<file path="src/rtl/fpga_wrapper.sv">
// Smith-Waterman local aligner (Gotoh affine gaps), one cell per cycle, row-major over S x T.
// Define SW_SCORE_SAT_EN to clamp H at full scale; otherwise H wraps modulo 2^V_E_F_BIT.
module fpga_wrapper #(
  parameter int                 V_E_F_BIT = 12,
  parameter int                 T_LEN     = 16,
  parameter int                 S_LEN     = 32,
  parameter logic [2*T_LEN-1:0] T_SEQ     = 32'h1B4E_D872,
  parameter logic [2*S_LEN-1:0] S_SEQ     = {16'hFFFF, T_SEQ, 16'h0000}
) (
  input  logic                 clk,
  input  logic                 rst,
  input  logic                 i_set_t,
  input  logic                 i_start_cal,
  input  logic [3:0]           i_match,
  input  logic [3:0]           i_mismatch,
  input  logic [3:0]           i_minusAlpha,
  input  logic [3:0]           i_minusBeta,
  output logic                 o_busy,
  output logic                 o_valid,
  output logic [V_E_F_BIT-1:0] o_result
);

  // state  | meaning
  // IDLE   | waiting for set_t / start_cal
  // LOAD_T | copying T_SEQ into t_reg, one base per cycle
  // CALC   | one matrix cell per cycle while cnt != 0
  // DONE   | single-cycle result strobe

  localparam int V  = V_E_F_BIT;
  localparam int W  = V_E_F_BIT + 2;
  localparam int JW = (T_LEN > 1) ? $clog2(T_LEN) : 1;
  localparam int IW = (S_LEN > 1) ? $clog2(S_LEN) : 1;
  localparam int CW = $clog2(T_LEN * S_LEN + 1);

  typedef enum logic [1:0] {IDLE, LOAD_T, CALC, DONE} state_t;

  state_t         state, state_nx;
  logic [CW-1:0]  cnt;
  logic [JW-1:0]  j_idx;
  logic [IW-1:0]  i_idx;
  logic [1:0]     t_reg [T_LEN];
  logic [3:0]     m_q, mm_q, a_q, b_q;
  logic [V-1:0]   h_buf [T_LEN];
  logic [V-1:0]   f_buf [T_LEN];
  logic [V-1:0]   h_left, e_left, diag, run_max;

  logic           cell_en;
  logic [1:0]     s_base, t_base;
  logic [V-1:0]   left_h, left_e, up_h, up_f, dg;
  logic signed [W-1:0] e_w, f_w, h_w, sc;
  logic [V-1:0]   h_st, e_st, f_st;

  function automatic logic signed [W-1:0] smax(input logic signed [W-1:0] x,
                                               input logic signed [W-1:0] y);
    return (x > y) ? x : y;
  endfunction

  function automatic logic signed [W-1:0] ext_v(input logic [V-1:0] x);
    return $signed({2'b00, x});
  endfunction

  function automatic logic signed [W-1:0] ext_p(input logic [3:0] x);
    return $signed({{(W-4){1'b0}}, x});
  endfunction

  always_ff @(posedge clk) begin
    if (rst) state <= IDLE;
    else     state <= state_nx;
  end

  always_comb begin
    state_nx = state;
    case (state)
      IDLE:    if (i_set_t) state_nx = LOAD_T;
               else if (i_start_cal) state_nx = CALC;
      LOAD_T:  if (cnt == '0) state_nx = IDLE;
      CALC:    if (cnt == '0) state_nx = DONE;
      DONE:    state_nx = IDLE;
      default: state_nx = IDLE;
    endcase
  end

  always_comb begin
    o_busy  = (state != IDLE);
    o_valid = (state == DONE);
  end

  // Cell datapath: E/F/H from left, up and diagonal neighbours; column 0 sees zero boundary.
  always_comb begin
    cell_en = (state == CALC) && (cnt != '0);
    s_base  = S_SEQ[{i_idx, 1'b0} +: 2];
    t_base  = t_reg[j_idx];
    up_h    = h_buf[j_idx];
    up_f    = f_buf[j_idx];
    left_h  = (j_idx == '0) ? '0 : h_left;
    left_e  = (j_idx == '0) ? '0 : e_left;
    dg      = (j_idx == '0) ? '0 : diag;
    sc      = (s_base == t_base) ? ext_p(m_q) : -ext_p(mm_q);
    e_w     = smax('0, smax(ext_v(left_h) - ext_p(a_q), ext_v(left_e) - ext_p(b_q)));
    f_w     = smax('0, smax(ext_v(up_h) - ext_p(a_q), ext_v(up_f) - ext_p(b_q)));
    h_w     = smax(smax('0, ext_v(dg) + sc), smax(e_w, f_w));
`ifdef SW_SCORE_SAT_EN
    h_st    = (h_w > ext_v('1)) ? '1 : h_w[V-1:0];
`else
    h_st    = h_w[V-1:0];
`endif
    e_st    = e_w[V-1:0];
    f_st    = f_w[V-1:0];
  end

  always_ff @(posedge clk) begin
    if (rst) begin
      cnt      <= '0;
      j_idx    <= '0;
      i_idx    <= '0;
      m_q      <= '0;
      mm_q     <= '0;
      a_q      <= '0;
      b_q      <= '0;
      h_left   <= '0;
      e_left   <= '0;
      diag     <= '0;
      run_max  <= '0;
      o_result <= '0;
      for (int k = 0; k < T_LEN; k++) begin
        t_reg[k] <= '0;
        h_buf[k] <= '0;
        f_buf[k] <= '0;
      end
    end else begin
      case (state)
        IDLE: begin
          if (i_set_t) begin
            cnt   <= CW'(T_LEN - 1);
            j_idx <= '0;
          end else if (i_start_cal) begin
            cnt     <= CW'(T_LEN * S_LEN);
            j_idx   <= '0;
            i_idx   <= '0;
            m_q     <= i_match;
            mm_q    <= i_mismatch;
            a_q     <= i_minusAlpha;
            b_q     <= i_minusBeta;
            h_left  <= '0;
            e_left  <= '0;
            diag    <= '0;
            run_max <= '0;
            for (int k = 0; k < T_LEN; k++) begin
              h_buf[k] <= '0;
              f_buf[k] <= '0;
            end
          end
        end
        LOAD_T: begin
          t_reg[j_idx] <= T_SEQ[{j_idx, 1'b0} +: 2];
          j_idx        <= (j_idx == JW'(T_LEN - 1)) ? '0 : j_idx + 1'b1;
          if (cnt != '0) cnt <= cnt - 1'b1;
        end
        CALC: begin
          if (cell_en) begin
            h_buf[j_idx] <= h_st;
            f_buf[j_idx] <= f_st;
            h_left       <= h_st;
            e_left       <= e_st;
            diag         <= up_h;
            if (h_st > run_max) run_max <= h_st;
            if (j_idx == JW'(T_LEN - 1)) begin
              j_idx <= '0;
              if (i_idx != IW'(S_LEN - 1)) i_idx <= i_idx + 1'b1;
            end else begin
              j_idx <= j_idx + 1'b1;
            end
            cnt <= cnt - 1'b1;
          end else begin
            o_result <= run_max;
          end
        end
        default: ;
      endcase
    end
  end

endmodule

</file>
<file path="config.mk">
export PLATFORM = ihp-sg13g2
export DESIGN_NAME = fpga_wrapper
export DESIGN_NICKNAME = d
export VERILOG_FILES = /design/src/rtl/fpga_wrapper.sv
export SDC_FILE = /design/constraint.sdc
export NUM_CORES = 1
export LEC_CHECK = 0
export ABC_AREA = 1
export BUFFER_PORTS_ARGS = -buffer_cell sg13g2_buf_2
export CAP_MARGIN = 20
export CORE_MARGIN = 25
export CORE_UTILIZATION = 30
export CTS_CLUSTER_SIZE = 7
export DETAILED_ROUTE_END_ITERATION = 8
export PLACE_DENSITY_LB_ADDON = 0.15
export SYNTH_ARGS = -nofsm -noshare
export SYNTH_HDL_FRONTEND = slang
export SYNTH_SLANG_ARGS = --single-unit
export TNS_END_PERCENT = 1
</file>
<file path="constraint.sdc">
create_clock -name clk -period 4.4 [get_ports clk]
set_input_delay 0.88 -clock clk [delete_from_list [all_inputs] [get_ports clk]]
set_output_delay 0.88 -clock clk [all_outputs]
set_load 0.01 [all_outputs]
</file>
<file path="ihp-sg13g2_excerpts/config.mk">
# Some lines of ihp-sg13g2/config.mk
# A value set with ?= is a default, which the design's own settings replace.
export DONT_USE_CELLS += \
sg13g2_lgcp_1 \
sg13g2_sighold \
sg13g2_slgcp_1 \
sg13g2_dfrbp_2
export CORE_MARGIN ?= 17.5
export PLACE_DENSITY ?= 0.65
export MIN_ROUTING_LAYER    ?= Metal2
export MAX_ROUTING_LAYER    ?= Metal5
</file>
<file path="ihp-sg13g2_excerpts/tech.lef">
# Some lines of ihp-sg13g2/lef/sg13g2_tech.lef
LAYER Metal2
  TYPE ROUTING ;
  DIRECTION VERTICAL ;
  PITCH 0.48 ;
  WIDTH 0.20 ;
END Metal2
LAYER Metal3
  TYPE ROUTING ;
  DIRECTION HORIZONTAL ;
  PITCH 0.42 ;
  WIDTH 0.20 ;
END Metal3
LAYER Metal4
  TYPE ROUTING ;
  DIRECTION VERTICAL ;
  PITCH 0.48 ;
  WIDTH 0.20 ;
END Metal4
LAYER Metal5
  TYPE ROUTING ;
  DIRECTION HORIZONTAL ;
  PITCH 0.42 ;
  WIDTH 0.20 ;
END Metal5
# Some lines of ihp-sg13g2/lef/sg13g2_stdcell.lef
SITE CoreSite
  CLASS CORE ;
  SIZE 0.48 BY 3.78 ;
END CoreSite
</file>
<file path="ihp-sg13g2_excerpts/setRC.tcl">
# Some lines of ihp-sg13g2/setRC.tcl
# Resistance in kohm and capacitance in pF, per um of wire. Final timing uses extracted values instead.
set_layer_rc -layer Metal2 -resistance 2.53519E-03 -capacitance 1.69121E-04
set_layer_rc -layer Metal3 -resistance 1.54329E-03 -capacitance 1.82832E-04
set_layer_rc -layer Metal4 -resistance 6.31424E-04 -capacitance 1.66454E-04
set_layer_rc -layer Metal5 -resistance 6.84051E-04 -capacitance 8.57431E-05
set_wire_rc -signal -resistance 2.07259E-03 -capacitance 1.73072E-04
set_wire_rc -clock -resistance 2.48603E-03 -capacitance 1.44812E-04
</file>
<file path="ihp-sg13g2_excerpts/cells.lib">
/* An excerpt, not the whole library; the values are those that the flow read. Cells: for some kinds
   of gate, the type with the most instances after synthesis of the first run. It also covers part
   of the worst setup path after layout of the first run. Some of that path's arcs have their delay
   table, with only the index points near the path's slews and loads. Where several tables fit an
   arc's edges, the slowest sets its delay; tables that set no delay on this path are left out.
   Everything else is left out. */
/* ihp-sg13g2/lib/sg13g2_stdcell_typ_1p20V_25C.lib */
library (sg13g2_stdcell_typ_1p20V_25C) {
  delay_model : table_lookup;
  capacitive_load_unit (1,pf);
  leakage_power_unit : "1pW";
  time_unit : "1ns";
  voltage_unit : "1V";
  input_threshold_pct_fall : 50;
  input_threshold_pct_rise : 50;
  nom_temperature : 25;
  nom_voltage : 1.2;
  output_threshold_pct_fall : 50;
  output_threshold_pct_rise : 50;
  slew_lower_threshold_pct_fall : 20;
  slew_lower_threshold_pct_rise : 20;
  slew_upper_threshold_pct_fall : 80;
  slew_upper_threshold_pct_rise : 80;
  operating_conditions (sg13g2_stdcell_typ_1p20V_25C) {
    process : 1;
    temperature : 25;
    voltage : 1.2;
  }
  lu_table_template (TIMING_DELAY_7x7ds1) {
    variable_1 : input_net_transition;
    variable_2 : total_output_net_capacitance;
  }
  cell (sg13g2_buf_16) {
    area : 45.36;
    pin (X) {
      direction : "output";
      function : "A";
      max_capacitance : 4.8;
      timing () {
        related_pin : "A";
        timing_sense : positive_unate;
        timing_type : combinational;
        cell_rise (TIMING_DELAY_7x7ds1) {
          index_1 ("0.0186, 0.0966");
          index_2 ("0.001, 0.3744");
          values ( \
            "0.0559696, 0.129942", \
            "0.09361, 0.168776" \
          );
        }
      }
    }
    pin (A) {
      direction : "input";
      capacitance : 0.0170499;
      rise_capacitance : 0.0173358;
      fall_capacitance : 0.016764;
    }
  }
  cell (sg13g2_dfrbpq_1) {
    area : 48.9888;
    cell_leakage_power : 510.516;
    pin (Q) {
      direction : "output";
      function : "IQ";
      max_capacitance : 0.3;
    }
    pin (CLK) {
      direction : "input";
      capacitance : 0.00276968;
      rise_capacitance : 0.00296935;
      fall_capacitance : 0.00253673;
    }
    pin (D) {
      direction : "input";
      capacitance : 0.00141962;
      rise_capacitance : 0.00140953;
      fall_capacitance : 0.00142972;
    }
    pin (RESET_B) {
      direction : "input";
      capacitance : 0.00508666;
      rise_capacitance : 0.00509659;
      fall_capacitance : 0.00507838;
    }
    ff (IQ,IQN) {
      clear : "RESET_B'";
      clocked_on : "CLK";
      next_state : "D";
    }
  }
  cell (sg13g2_inv_1) {
    area : 5.4432;
    cell_leakage_power : 63.0032;
    pin (Y) {
      direction : "output";
      function : "!(A)";
      max_capacitance : 0.3;
    }
    pin (A) {
      direction : "input";
      capacitance : 0.00286745;
      rise_capacitance : 0.0029192;
      fall_capacitance : 0.00281571;
    }
  }
  cell (sg13g2_nand2_1) {
    area : 7.2576;
    cell_leakage_power : 81.2456;
    pin (Y) {
      direction : "output";
      function : "!(A*B)";
      max_capacitance : 0.3;
    }
    pin (A) {
      direction : "input";
      capacitance : 0.00288593;
      rise_capacitance : 0.00292764;
      fall_capacitance : 0.00284422;
    }
    pin (B) {
      direction : "input";
      capacitance : 0.00297812;
      rise_capacitance : 0.00309603;
      fall_capacitance : 0.0028602;
    }
  }
  cell (sg13g2_nand3_1) {
    area : 9.072;
    pin (Y) {
      direction : "output";
      function : "!(A*B*C)";
      max_capacitance : 0.3;
      timing () {
        related_pin : "B";
        timing_sense : negative_unate;
        timing_type : combinational;
        cell_rise (TIMING_DELAY_7x7ds1) {
          index_1 ("0.0186, 0.0966");
          index_2 ("0.001, 0.0234");
          values ( \
            "0.0295372, 0.0930953", \
            "0.057047, 0.136423" \
          );
        }
      }
    }
    pin (A) {
      direction : "input";
      capacitance : 0.00287977;
      rise_capacitance : 0.00291574;
      fall_capacitance : 0.0028438;
    }
    pin (B) {
      direction : "input";
      capacitance : 0.00300949;
      rise_capacitance : 0.00311491;
      fall_capacitance : 0.00290407;
    }
    pin (C) {
      direction : "input";
      capacitance : 0.00297917;
      rise_capacitance : 0.00310025;
      fall_capacitance : 0.00285809;
    }
  }
  cell (sg13g2_nor2_2) {
    area : 10.8864;
    pin (Y) {
      direction : "output";
      function : "!(A+B)";
      max_capacitance : 0.3;
      timing () {
        related_pin : "B";
        timing_sense : negative_unate;
        timing_type : combinational;
        cell_rise (TIMING_DELAY_7x7ds1) {
          index_1 ("0.0186, 0.0966");
          index_2 ("0.001, 0.0234");
          values ( \
            "0.0310609, 0.0993172", \
            "0.0515849, 0.133242" \
          );
        }
      }
    }
    pin (A) {
      direction : "input";
      capacitance : 0.00580332;
      rise_capacitance : 0.0057576;
      fall_capacitance : 0.00584904;
    }
    pin (B) {
      direction : "input";
      capacitance : 0.00560432;
      rise_capacitance : 0.00575112;
      fall_capacitance : 0.00545751;
    }
  }
  cell (sg13g2_o21ai_1) {
    area : 9.072;
    cell_leakage_power : 126.64;
    pin (Y) {
      direction : "output";
      function : "!((A1+A2)*B1)";
      max_capacitance : 0.3;
    }
    pin (A1) {
      direction : "input";
      capacitance : 0.00337155;
      rise_capacitance : 0.00346418;
      fall_capacitance : 0.00327892;
    }
    pin (A2) {
      direction : "input";
      capacitance : 0.0033406;
      rise_capacitance : 0.00352754;
      fall_capacitance : 0.00315366;
    }
    pin (B1) {
      direction : "input";
      capacitance : 0.00320963;
      rise_capacitance : 0.00329962;
      fall_capacitance : 0.00311964;
    }
  }
  cell (sg13g2_xnor2_1) {
    area : 14.5152;
    pin (Y) {
      direction : "output";
      function : "!(A^B)";
      max_capacitance : 0.3;
      timing () {
        related_pin : "B";
        timing_sense : positive_unate;
        timing_type : combinational;
        when : "A";
        cell_rise (TIMING_DELAY_7x7ds1) {
          index_1 ("0.0186, 0.0966, 0.174");
          index_2 ("0.001, 0.0234, 0.039");
          values ( \
            "0.0680719, 0.134896, 0.177704", \
            "0.100331, 0.168662, 0.211868", \
            "0.121679, 0.190904, 0.234317" \
          );
        }
      }
    }
    pin (A) {
      direction : "input";
      capacitance : 0.00562179;
      rise_capacitance : 0.00565498;
      fall_capacitance : 0.0055886;
    }
    pin (B) {
      direction : "input";
      capacitance : 0.00508831;
      rise_capacitance : 0.00510961;
      fall_capacitance : 0.00506701;
    }
  }
}
</file>
# Use of the excerpt's cells after synthesis of the first run
[synth_cell_usage] cell="nand2_1" count=794 area_um2=5762.5
[synth_cell_usage] cell="o21ai_1" count=639 area_um2=5797.0
[synth_cell_usage] cell="dfrbpq_1" count=521 area_um2=25523.2
[synth_cell_usage] cell="nand3_1" count=315 area_um2=2857.7
[synth_cell_usage] cell="inv_1" count=267 area_um2=1453.3
[synth_cell_usage] cell="xnor2_1" count=64 area_um2=929.0
[synth_cell_usage] cell="nor2_2" count=34 area_um2=370.1
[synth_cell_usage] cell="buf_16" count=18 area_um2=816.5
[synth_cell_usage] cell="types not in the excerpt (29)" count=1067 area_um2=11252.2
[synth_cell_usage] cell="total" count=3719 area_um2=54761.5

# Cell delays on the worst setup path of the routed design of the first run
# Extracted parasitics: loads include the wires, and delays are computed at the effective capacitance, not at the whole load.
[layout_path_start] kind="register to register" launch_clk_at_ns=0.3457
[layout_arcs] cell="dfrbpq_2" pins="CLK -> Q" edges="rise -> fall" input_wire_delay_ns=0.0000 in_slew_ns=0.0240 load_pF=0.0641 arc_delay_ns=0.2502
[layout_arcs] cell="buf_8" pins="A -> X" edges="fall -> fall" input_wire_delay_ns=0.0014 in_slew_ns=0.1067 load_pF=0.0088 arc_delay_ns=0.1062
[layout_arcs] cell="buf_2" pins="A -> X" edges="fall -> fall" input_wire_delay_ns=0.0000 in_slew_ns=0.0222 load_pF=0.0188 arc_delay_ns=0.0867
[layout_arcs] cell="buf_8" pins="A -> X" edges="fall -> fall" input_wire_delay_ns=0.0001 in_slew_ns=0.0406 load_pF=0.0458 arc_delay_ns=0.0888
[layout_arcs] cell="buf_8" pins="A -> X" edges="fall -> fall" input_wire_delay_ns=0.0005 in_slew_ns=0.0321 load_pF=0.0579 arc_delay_ns=0.0884
[layout_arcs] cell="nand2_1" pins="A -> Y" edges="fall -> rise" input_wire_delay_ns=0.0030 in_slew_ns=0.0369 load_pF=0.0048 arc_delay_ns=0.0393
[layout_arcs] cell="nand3_1" pins="B -> Y" edges="rise -> fall" input_wire_delay_ns=0.0000 in_slew_ns=0.0356 load_pF=0.0046 arc_delay_ns=0.0812
[layout_arcs] cell="nand3_1" pins="B -> Y" edges="fall -> rise" input_wire_delay_ns=0.0000 in_slew_ns=0.0629 load_pF=0.0074 arc_delay_ns=0.0660
[layout_arcs] cell="nand3_1" pins="B -> Y" edges="rise -> fall" input_wire_delay_ns=0.0001 in_slew_ns=0.0530 load_pF=0.0079 arc_delay_ns=0.1074
[layout_arcs] cell="nand2_2" pins="B -> Y" edges="fall -> rise" input_wire_delay_ns=0.0001 in_slew_ns=0.0884 load_pF=0.0147 arc_delay_ns=0.0709
[layout_arcs] cell="nand2_2" pins="A -> Y" edges="rise -> fall" input_wire_delay_ns=0.0002 in_slew_ns=0.0532 load_pF=0.0099 arc_delay_ns=0.0584
[layout_arcs] cell="a21oi_2" pins="A2 -> Y" edges="fall -> rise" input_wire_delay_ns=0.0000 in_slew_ns=0.0468 load_pF=0.0110 arc_delay_ns=0.0909
[layout_arcs] cell="[37 not listed]"
[layout_arcs] cell="xnor2_1" pins="B -> Y" edges="rise -> rise" input_wire_delay_ns=0.0002 in_slew_ns=0.0621 load_pF=0.0063 arc_delay_ns=0.1021
[layout_arcs] cell="nand2_2" pins="B -> Y" edges="rise -> fall" input_wire_delay_ns=0.0000 in_slew_ns=0.0866 load_pF=0.0090 arc_delay_ns=0.0737
[layout_arcs] cell="nand2b_2" pins="A_N -> Y" edges="fall -> fall" input_wire_delay_ns=0.0001 in_slew_ns=0.0440 load_pF=0.0082 arc_delay_ns=0.1130
[layout_arcs] cell="nor2_2" pins="A -> Y" edges="fall -> rise" input_wire_delay_ns=0.0001 in_slew_ns=0.0459 load_pF=0.0110 arc_delay_ns=0.0785
[layout_arcs] cell="nand3_1" pins="C -> Y" edges="rise -> fall" input_wire_delay_ns=0.0001 in_slew_ns=0.0649 load_pF=0.0105 arc_delay_ns=0.1311
[layout_arcs] cell="nand2_2" pins="B -> Y" edges="fall -> rise" input_wire_delay_ns=0.0001 in_slew_ns=0.1174 load_pF=0.0066 arc_delay_ns=0.0632
[layout_arcs] cell="nand2_2" pins="A -> Y" edges="rise -> fall" input_wire_delay_ns=0.0001 in_slew_ns=0.0446 load_pF=0.0156 arc_delay_ns=0.0690
[layout_arcs] cell="nand2_2" pins="A -> Y" edges="fall -> rise" input_wire_delay_ns=0.0001 in_slew_ns=0.0722 load_pF=0.0183 arc_delay_ns=0.0643
[layout_arcs] cell="buf_16" pins="A -> X" edges="rise -> rise" input_wire_delay_ns=0.0002 in_slew_ns=0.0654 load_pF=0.0896 arc_delay_ns=0.0961
[layout_arcs] cell="inv_16" pins="A -> Y" edges="rise -> fall" input_wire_delay_ns=0.0006 in_slew_ns=0.0365 load_pF=0.0526 arc_delay_ns=0.0312
[layout_arcs] cell="nor2_2" pins="B -> Y" edges="fall -> rise" input_wire_delay_ns=0.0006 in_slew_ns=0.0200 load_pF=0.0075 arc_delay_ns=0.0514
[layout_arcs] cell="nor2_2" pins="A -> Y" edges="rise -> fall" input_wire_delay_ns=0.0001 in_slew_ns=0.0570 load_pF=0.0033 arc_delay_ns=0.0397
[layout_capture] arrival_time_ns=5.6831 required_time_ns=4.6316 path_slack_ns=-1.0515

==> flow_metrics.env, run 1 <==
export IMPL_outcome="complete, but fails checks"
export IMPL_violations="max-fanout violations, negative setup slack"
export IMPL_core_um2=180700
export IMPL_ctsRootBufferMaster="buf_16"
export IMPL_vias=28030
export IMPL_stdcell_count=5236
export IMPL_clkTransAtPathRegs_ns=0.02
export IMPL_critPathBufInv=14
export IMPL_cp_max_fo=8
export IMPL_fin_worst_skew_ns=0.009118
export IMPL_crit_arrival_ns=5.68
export IMPL_cpMostUsedCell="nand2_2"
export IMPL_ys_warn_count=1
export IMPL_clk_latency_ns=0.35
export IMPL_port_buffers=33
export IMPL_slew_violations=0
export IMPL_period_share=1.239
export IMPL_period_needed_ns=5.452
export IMPL_cp_start_kind="register"
export IMPL_dp_cells=5078
export IMPL_r2r_slack_ns=-1.05
export IMPL_rsz0062_at_grt="true"
export IMPL_taps=0
export IMPL_grt_overflow_total=0
export IMPL_rows=112
export IMPL_via_per_inst=5.354
export IMPL_place_hpwl_mm=114.1
export IMPL_chipWidth_um=477.2
export IMPL_syn_inst=3719
export IMPL_diodes=0
export IMPL_syn_to_final_growth_pct=27.67
export IMPL_wl_per_cell_um=27.54
export IMPL_first_iter_violations=1245
export IMPL_tightest_slew_ns=0.7461
export IMPL_ys_ff_latch=521
export IMPL_clk_path_buf_depth=3
export IMPL_relSlewSlack=0.7024
export IMPL_crit_path_max_incr_delay_ns=0.25
export IMPL_gp_congestion=0.4709
export IMPL_grt_max_degree=17
export IMPL_cp_end_kind="register"
export IMPL_max_freq_mhz=183.4
export IMPL_cts_htree_levels=4
export IMPL_start_util=0.3031
export IMPL_postLayoutCoreUtil=0.3870
export IMPL_layout_drive_gt1_share=0.1194
export IMPL_hold_class="register to register"
export IMPL_dr_pass1_iters=5
export IMPL_die_y_um=477.2
export IMPL_grt_usage=0.08082
export IMPL_crit_family="simple AND/OR/NAND/NOR gates"
export IMPL_cts_tree="built"
export IMPL_synth_area_per_cell_um2=14.72
export IMPL_dieArea_um2=227800
export IMPL_ioPinCount=34
export IMPL_drtAntennaViolNets=0
export IMPL_layout_nets=5248
export IMPL_antenna_found_initial=0
export IMPL_worstSetupPathType="register to register"
export IMPL_cts_sinks=521
export IMPL_cts_made_buffers=92
export IMPL_drt_wl_total_mm=144.2
export IMPL_slowest_stage="dfrbpq_2"
export IMPL_setup_viol=213
export IMPL_finalHoldViolCount=0
export IMPL_ys_seq_area_frac=0.4661
export IMPL_netlist_area_um2=54760
export IMPL_grt_pass1_vias=29110
export IMPL_synth_distinct_cells=37
export IMPL_drv_fanout=1
export IMPL_preCtsSetupSlack_ns=-1.265
export IMPL_tns_ns=-111.89
export IMPL_maxCapViolCount=0
export IMPL_worstPathRequired_ns=4.63
export IMPL_setup_slack_ns=-1.052
export IMPL_drc_errors=0
export IMPL_grt_pass1_wl_mm=211.3
worst reg2reg max path, delay by kind of cell (launching register included):
family,cells,stage delay (ns)
AOI/OAI and AO/OA,3,0.33
xor gates and xnor gates,1,0.10
buffers and inverters,14,1.35
DFF,1,0.25
and+or+nand+nor,42,3.29
cells by family (layout without fill, tap and decap cells):
| family | after synthesis | after routing | synth area share |
|---|---|---|---|
| XOR/XNOR | 86 | 86 | 0.02280 |
| AND/OR/NAND/NOR | 1574 | 1574 | 0.2396 |
| other | 1 | 521 | 0.0001325 |
| AO/OA/AOI/OAI | 933 | 933 | 0.1582 |
| buffers and inverters | 599 | 1596 | 0.1115 |
| flip-flops | 521 | 521 | 0.4661 |
| multiplexers | 5 | 5 | 0.001657 |
repair_timing:
action,in CTS,in global routing
gates resized for setup,117,79
gates cloned,0,0
setup buffers,30,30
hold buffers,0,0
endpoints found under the setup margin,213,216
pin swaps,40,36
layout make-up:
type	instances	area, um2
inverter	287	1706
timing repair buffer	1207	11150
tie	521	3781
sequential	521	25530
fill	11820	110700
multi-input combinational	2598	23310
clock buffer	101	4429
clock inverter	1	10.89
cells in the mapped netlist:
cell type | number | area [um2]
inv_16 | 1 | 34.47
nand4_1 | 7 | 76.20
inv_2 | 10 | 72.58
nand3_1 | 315 | 2858
and2_1 | 5 | 45.36
inv_8 | 3 | 54.43
buf_16 | 18 | 816.5
buf_8 | 74 | 1745
o21ai_1 | 639 | 5797
nor2b_1 | 40 | 362.9
nor2b_2 | 20 | 254.0
inv_1 | 267 | 1453
buf_4 | 29 | 420.9
buf_1 | 161 | 1168
nor3_1 | 14 | 127.0
inv_4 | 6 | 65.32
and3_1 | 6 | 76.20
a21oi_1 | 243 | 2204
a21o_1 | 6 | 76.20
a21oi_2 | 19 | 275.8
xor2_1 | 22 | 319.3
dfrbpq_1 | 521 | 25520
nand2b_2 | 8 | 116.1
nand2_2 | 109 | 1187
or2_1 | 3 | 27.22
mux2_1 | 5 | 90.72
buf_2 | 30 | 272.2
xnor2_1 | 64 | 929.0
nand3b_1 | 15 | 190.5
nor3_2 | 8 | 130.6
a221oi_1 | 8 | 116.1
nand2_1 | 794 | 5763
tiehi | 1 | 7.258
nor2_1 | 131 | 950.7
a22oi_1 | 18 | 195.3
nand2b_1 | 65 | 589.7
nor2_2 | 34 | 370.1
per-stage QoR:
step | instance area, um2 | hold slack [ns]
floorplan | 58540 | 0.2651
finish | 69910 | 0.2853
detailed placement | 63820 | 0.2813
CTS | 69090 | 0.2890
global placement | 63820 | 0.2771
global route | 69910 | 0.3015
cells in the final DEF, fill, tap and decap left out, drive strengths merged:
| cell type | Yosys | layout |
|---|---|---|
| nand2b | 73 | 73 |
| and2 | 5 | 5 |
| o21ai | 639 | 639 |
| buf | 312 | 1308 |
| xnor2 | 64 | 64 |
| mux2 | 5 | 5 |
| a21o | 6 | 6 |
| or2 | 3 | 3 |
| nand4 | 7 | 7 |
| nor3 | 22 | 22 |
| inv | 287 | 288 |
| nand2 | 903 | 903 |
| nor2 | 165 | 165 |
| a221oi | 8 | 8 |
| xor2 | 22 | 22 |
| nor2b | 60 | 60 |
| tiehi | 1 | 521 |
| dfrbpq | 521 | 521 |
| and3 | 6 | 6 |
| a22oi | 18 | 18 |
| nand3 | 315 | 315 |
| a21oi | 262 | 262 |
| nand3b | 15 | 15 |
worst paths after layout:
| check | cells after the start | start | to |
|---|---|---|---|
| hold reg to reg | 2 | f_buf[11][6] | f_buf[11][6] |
| setup / recovery | 60 | register | run_max[6] |
| hold / removal | 2 | f_buf[11][6] | f_buf[11][6] |
| setup reg to reg | 60 | register | run_max[6] |
per-layer routing:
metal / track usage / routed length [um]
Metal5: 0 / 10
Metal4: 0 / 1972
Metal3: 0.1452 / 69630
Metal2: 0.1807 / 72570
Power of run 1 is not shown: default switching activity piles up to over one toggle a cycle in this logic, so the estimate is an artifact.
==> inputs of run 2 (changes only) <==
--- a/config.mk
+++ b/config.mk
@@ -8,11 +8,12 @@
 export ABC_AREA = 1
 export BUFFER_PORTS_ARGS = -buffer_cell sg13g2_buf_2
 export CAP_MARGIN = 20
-export CORE_MARGIN = 25
+export CORE_MARGIN = 20
 export CORE_UTILIZATION = 30
 export CTS_CLUSTER_SIZE = 7
 export DETAILED_ROUTE_END_ITERATION = 8
-export PLACE_DENSITY_LB_ADDON = 0.15
+export PLACE_DENSITY = 0.54
+export SKIP_CTS_REPAIR_TIMING = 1
 export SYNTH_ARGS = -nofsm -noshare
 export SYNTH_HDL_FRONTEND = slang
 export SYNTH_SLANG_ARGS = --single-unit
==> flow_metrics.env, run 2 (synthesis gave the netlist of run 1 again) <==
export IMPL_design_area_um2=68700
export IMPL_maxCapViolCount=0
export IMPL_outcome="complete, but fails checks"
export IMPL_post_dp_cell_area_um2=63170
export IMPL_clk_path_buf_depth=3
export IMPL_slew_violations=0
export IMPL_cp_max_fo=8
export IMPL_layout_common_cells="buf_1 (870), nand2_1 (764), o21ai_1 (639), tiehi (521), dfrbpq_1 (520)"
export IMPL_vias=28020
export IMPL_ctsRootBufferMaster="buf_16"
export IMPL_first_iter_violations=1106
export IMPL_tightest_slew_ns=0.7265
export IMPL_ioPinCount=34
export IMPL_die_y_um=467.2
export IMPL_layout_drive_gt1_share=0.1168
export IMPL_cts_htree_levels=4
export IMPL_crit_path_max_incr_delay_ns=0.21
export IMPL_slowest_stage="dfrbpq_2"
export IMPL_clk_latency_ns=0.35
export IMPL_syn_to_final_growth_pct=25.46
export IMPL_port_buffers=33
export IMPL_hold_class="register to register"
export IMPL_grt_pass1_wl_mm=200.6
export IMPL_drv_fanout=1
export IMPL_taps=0
export IMPL_tns_ns=-76.14
export IMPL_cp_start_kind="register"
export IMPL_cts_sinks=521
export IMPL_wl_per_cell_um=26.05
export IMPL_rows=112
export IMPL_cts_tree="built"
export IMPL_antenna_found_initial=0
export IMPL_via_per_inst=5.457
export IMPL_worstSetupPathType="register to register"
export IMPL_drtAntennaViolNets=0
export IMPL_layout_nets=5147
export IMPL_max_freq_mhz=188.7
export IMPL_chipWidth_um=467.2
export IMPL_start_util=0.3031
export IMPL_crit_arrival_ns=5.53
export IMPL_stdcell_count=5135
export IMPL_dieArea_um2=218300
export IMPL_layout_commonest_cell="buf_1"
export IMPL_drt_wl_total_mm=133.8
export IMPL_clkTransAtPathRegs_ns=0.02
export IMPL_drc_errors=0
export IMPL_worstPathRequired_ns=4.63
export IMPL_rsz0062_at_grt="true"
export IMPL_grt_pass1_vias=28420
export IMPL_cpMostUsedCell="nand2_2"
export IMPL_fin_worst_skew_ns=0.01862
export IMPL_violations="max-fanout violations, negative setup slack"
export IMPL_cts_made_buffers=92
export IMPL_finalHoldViolCount=0
export IMPL_cp_end_kind="register"
export IMPL_setup_slack_ns=-0.8989
export IMPL_diodes=0
export IMPL_dp_cells=4998
export IMPL_setup_viol=213
export IMPL_grt_usage=0.07876
export IMPL_gp_congestion=0.4792
export IMPL_place_hpwl_mm=105.3
export IMPL_relSlewSlack=0.7102
export IMPL_grt_max_degree=17
export IMPL_grt_overflow_total=0
export IMPL_core_um2=180700
export IMPL_period_share=1.204
export IMPL_dr_pass1_iters=5
export IMPL_period_needed_ns=5.299
## run 2: changes by cell type in the layout (fill, tap and decap cells not counted), sizes merged
cell / previous run / this run
buf: 1308 / 1207
## run 2: final cells by class
| cell class | count | area (um2) |
|---|---|---|
| clock buffers | 101 | 4429 |
| clock inverters | 1 | 10.89 |
| fillers | 11720 | 112000 |
| inverters | 287 | 1704 |
| multi-input cells | 2598 | 23280 |
| flip-flops and latches | 521 | 25530 |
| tie cells | 521 | 3781 |
| repair buffers | 1106 | 9974 |
## run 2: path summary, 6_finish.rpt
kind                                     to  slack [ns]   startpoint  cells past startpoint
worst max-delay path             run_max[5]       -0.90     register                     62
worst min-delay path            f_buf[2][8]        0.28  f_buf[2][8]                      2
worst max register to register   run_max[5]       -0.90     register                     62
worst min register to register  f_buf[2][8]        0.28  f_buf[2][8]                      2
## run 2: layer usage
layer | track usage | wire, um
Metal2 | 0.1782 | 66310
Metal3 | 0.1393 | 64410
Metal4 | 0.0007412 | 3037
Metal5 | 0 | 0
## run 2: critical path: cells and delay by family (launching register included)
family	cells	cell delay, ns
DFF	1	0.21
AOI/OAI and AO/OA	2	0.24
xor gates and xnor gates	3	0.33
buffers and inverters	11	0.92
and+or+nand+nor	46	3.45
## run 2: through the flow
step / hold WS, ns / utilization / setup slack (ns)
2_1_floorplan: 0.2651 / - / -0.4163
3_3_place_gp: 0.2772 / 0.3496 / -0.8605
3_5_place_dp: 0.2799 / 0.3497 / -1.034
4_1_cts: 0.2869 / 0.3742 / -1.060
5_1_grt: 0.2999 / 0.3803 / -1.277
6_report: 0.2845 / 0.3803 / -0.8989
Power of run 2 is left out for the same reason.
==> inputs of run 3 (changes only) <==
--- a/config.mk
+++ b/config.mk
@@ -5,7 +5,6 @@
 export SDC_FILE = /design/constraint.sdc
 export NUM_CORES = 1
 export LEC_CHECK = 0
-export ABC_AREA = 1
 export BUFFER_PORTS_ARGS = -buffer_cell sg13g2_buf_2
 export CAP_MARGIN = 20
 export CORE_MARGIN = 20
@@ -14,6 +13,8 @@
 export DETAILED_ROUTE_END_ITERATION = 8
 export PLACE_DENSITY = 0.54
 export SKIP_CTS_REPAIR_TIMING = 1
+export SKIP_LAST_GASP = 1
+export SLEW_MARGIN = 10
 export SYNTH_ARGS = -nofsm -noshare
 export SYNTH_HDL_FRONTEND = slang
 export SYNTH_SLANG_ARGS = --single-unit
==> flow_metrics.env, run 3 <==
export IMPL_p_seq_frac=0.285
export IMPL_layout_common_cells="buf_1 (1222), o21ai_1 (548), tiehi (521), dfrbpq_1 (518), nand3_1 (465)"
export IMPL_chipWidth_um=479.8
export IMPL_synth_largest_area_cell="dfrbpq_1"
export IMPL_grt_overflow_total=0
export IMPL_switching_share=0.3660
export IMPL_preCtsSetupSlack_ns=-1.309
export IMPL_ys_warn_count=1
export IMPL_yosysMostFrequentCell="o21ai_1"
export IMPL_worstSetupPathType="register to register"
export IMPL_ctsRootBufferMaster="buf_16"
export IMPL_outcome="complete, but fails checks"
export IMPL_crit_family="compound AO/OA/AOI/OAI gates"
export IMPL_grt_pass1_wl_mm=217.8
export IMPL_cts_sinks=521
export IMPL_vdd_drop_max_uv=16560
export IMPL_cp_max_fo=8
export IMPL_antenna_found_initial=1
export IMPL_cp_start_kind="register"
export IMPL_relSlewSlack=0.6191
export IMPL_cts_htree_levels=4
export IMPL_stdcell_count=5167
export IMPL_vias=30560
export IMPL_crit_arrival_ns=5.87
export IMPL_max_freq_mhz=177.0
export IMPL_cts_made_buffers=92
export IMPL_comb_power_share=0.511
export IMPL_layout_commonest_cell="buf_1"
export IMPL_period_needed_ns=5.650
export IMPL_dp_cells=5019
export IMPL_power_leakage_nw=7689
export IMPL_core_um2=190900
export IMPL_drt_wl_total_mm=145.3
export IMPL_synth_top_cells_by_count="o21ai_1 (548), dfrbpq_1 (521), nand3_1 (465)"
export IMPL_whs_ns=0.2812
export IMPL_via_per_inst=5.914
export IMPL_worstPathRequired_ns=4.62
export IMPL_netlist_area_um2=58020
export IMPL_ioPinCount=34
export IMPL_maxCapViolCount=0
export IMPL_synth_ff_type="dfrbpq_1"
export IMPL_port_buffers=33
export IMPL_cts_tree="built"
export IMPL_cp_end_kind="register"
export IMPL_hold_class="register to register"
export IMPL_drtAntennaViolNets=0
export IMPL_syn_to_final_growth_pct=27.06
export IMPL_p_sw_mw=8.572
export IMPL_synthTopCellsByArea="dfrbpq_1 (44%), o21ai_1 (8.6%), mux4_1 (7.3%)"
export IMPL_synth_area_per_cell_um2=16.17
export IMPL_cpMostUsedCell="a221oi_1"
export IMPL_setup_slack_ns=-1.250
export IMPL_clockPowerShare=0.204
export IMPL_layout_drive_gt1_share=0.07587
export IMPL_rows=115
export IMPL_synth_distinct_cells=44
export IMPL_slew_violations=0
export IMPL_tightest_slew_ns=0.9551
export IMPL_ys_ff_latch=521
export IMPL_slowest_stage="or4_1"
export IMPL_power_density_nw_per_um2=317.7
export IMPL_setup_viol=224
export IMPL_die_y_um=479.8
export IMPL_drv_fanout=1
export IMPL_dieArea_um2=230200
export IMPL_gp_congestion=0.4844
export IMPL_clkTransAtPathRegs_ns=0.02
export IMPL_diodes=0
export IMPL_grt_usage=0.08051
export IMPL_syn_inst=3589
export IMPL_clk_path_buf_depth=3
export IMPL_drc_errors=0
export IMPL_ys_seq_area_frac=0.4399
export IMPL_grt_pass1_vias=30300
export IMPL_tns_ns=-199.55
export IMPL_layout_nets=5183
export IMPL_dr_pass1_iters=4
export IMPL_crit_path_max_incr_delay_ns=0.32
export IMPL_fin_worst_skew_ns=0.03308
export IMPL_wl_per_cell_um=28.12
export IMPL_finalHoldViolCount=0
export IMPL_clk_latency_ns=0.36
export IMPL_critPathBufInv=8
export IMPL_first_iter_violations=1534
export IMPL_start_util=0.3039
export IMPL_synth_top_cell_area_share=0.4399
export IMPL_period_share=1.284
export IMPL_taps=0
export IMPL_rsz0062_at_grt="true"
export IMPL_p_int_mw=14.84
export IMPL_violations="max-fanout violations, negative setup slack"
export IMPL_place_hpwl_mm=115.6
export IMPL_grt_max_degree=17
export IMPL_fill_cells=12150
-- run 3: cell count changes after synthesis, sizes merged, moves of 91 or more --
cell / delta
nand2: -606
o21ai: -91
mux2: +98
buf: +171
mux4: +111
nand3: +150
inv: -196
-- run 3: path summary, 6_finish.rpt --
kind,from,to,slack [ns],depth (start not counted)
hold / removal,h_buf[0][8],h_buf[0][8],0.28,2
setup reg to reg,register,run_max[7],-1.25,36
hold reg to reg,h_buf[0][8],h_buf[0][8],0.28,2
setup / recovery,register,run_max[7],-1.25,36
-- run 3: cell families (layout without fill, tap and decap cells) --
family | count (synthesis) | after routing | share of synthesized area
flops | 521 | 521 | 0.4399
buf+inv | 574 | 1632 | 0.08713
mux | 214 | 214 | 0.1051
simple gates | 1326 | 1326 | 0.2013
compound gates | 878 | 878 | 0.1476
other cells | 1 | 521 | 0.0001251
xor+xnor | 75 | 75 | 0.01876
-- run 3: power by group through the flow --
| stage | sequential (mW) | clock, mW | combinational [mW] |
|---|---|---|---|
| after CTS | 6.68 | 4.83 | 11.4 |
| after floorplan | 6.67 | 0 | 6.86 |
| after global routing | 6.69 | 5.02 | 13.1 |
| after global placement | 6.73 | 0 | 11.3 |
| final | 6.68 | 4.78 | 12.0 |
| after detailed placement | 6.73 | 0 | 11.3 |
-- run 3: cell type report --
class | count | area [um2] | area share
Clock buffer | 97 | 4400 | 0.05968
Clock inverter | 1 | 10.89 | 0.0001477
Inverter | 91 | 518.9 | 0.007039
Multi-Input combinational cell | 2493 | 27570 | 0.3739
Sequential cell | 521 | 25530 | 0.3463
Tie cell | 521 | 3781 | 0.05129
Timing Repair Buffer | 1443 | 11910 | 0.1616
-- run 3: worst register-to-register path, delay by kind of cell (launching register included) --
kind	cells	stage delay [ns]
compound gates	15	2.14
mux	4	0.81
xor+xnor	2	0.18
flops	1	0.19
simple gates	7	1.21
buf+inv	8	0.98
-- run 3: layer usage --
metal   global-route usage  share of wire  routed length (um)  vias up
Metal2              0.1928           0.52               75280    14100
Metal4           0.0003068          0.028                4131        9
Metal3              0.1341           0.45               65740      605
Metal1                   -              -                   -    15850
Metal5           0.0001615         0.0010                 152        -
-- run 3: through the flow --
step | util | area [um2] | power, mW
final | 0.3861 | 73720 | 23.42
after global routing | 0.3861 | 73720 | 24.78
after CTS | 0.3828 | 73090 | 22.86
after detailed placement | 0.3597 | 68680 | 18.01
after global placement | 0.3597 | 68680 | 18.05
after floorplan | - | 61890 | 13.53
Power figures use the tool's default switching activity.
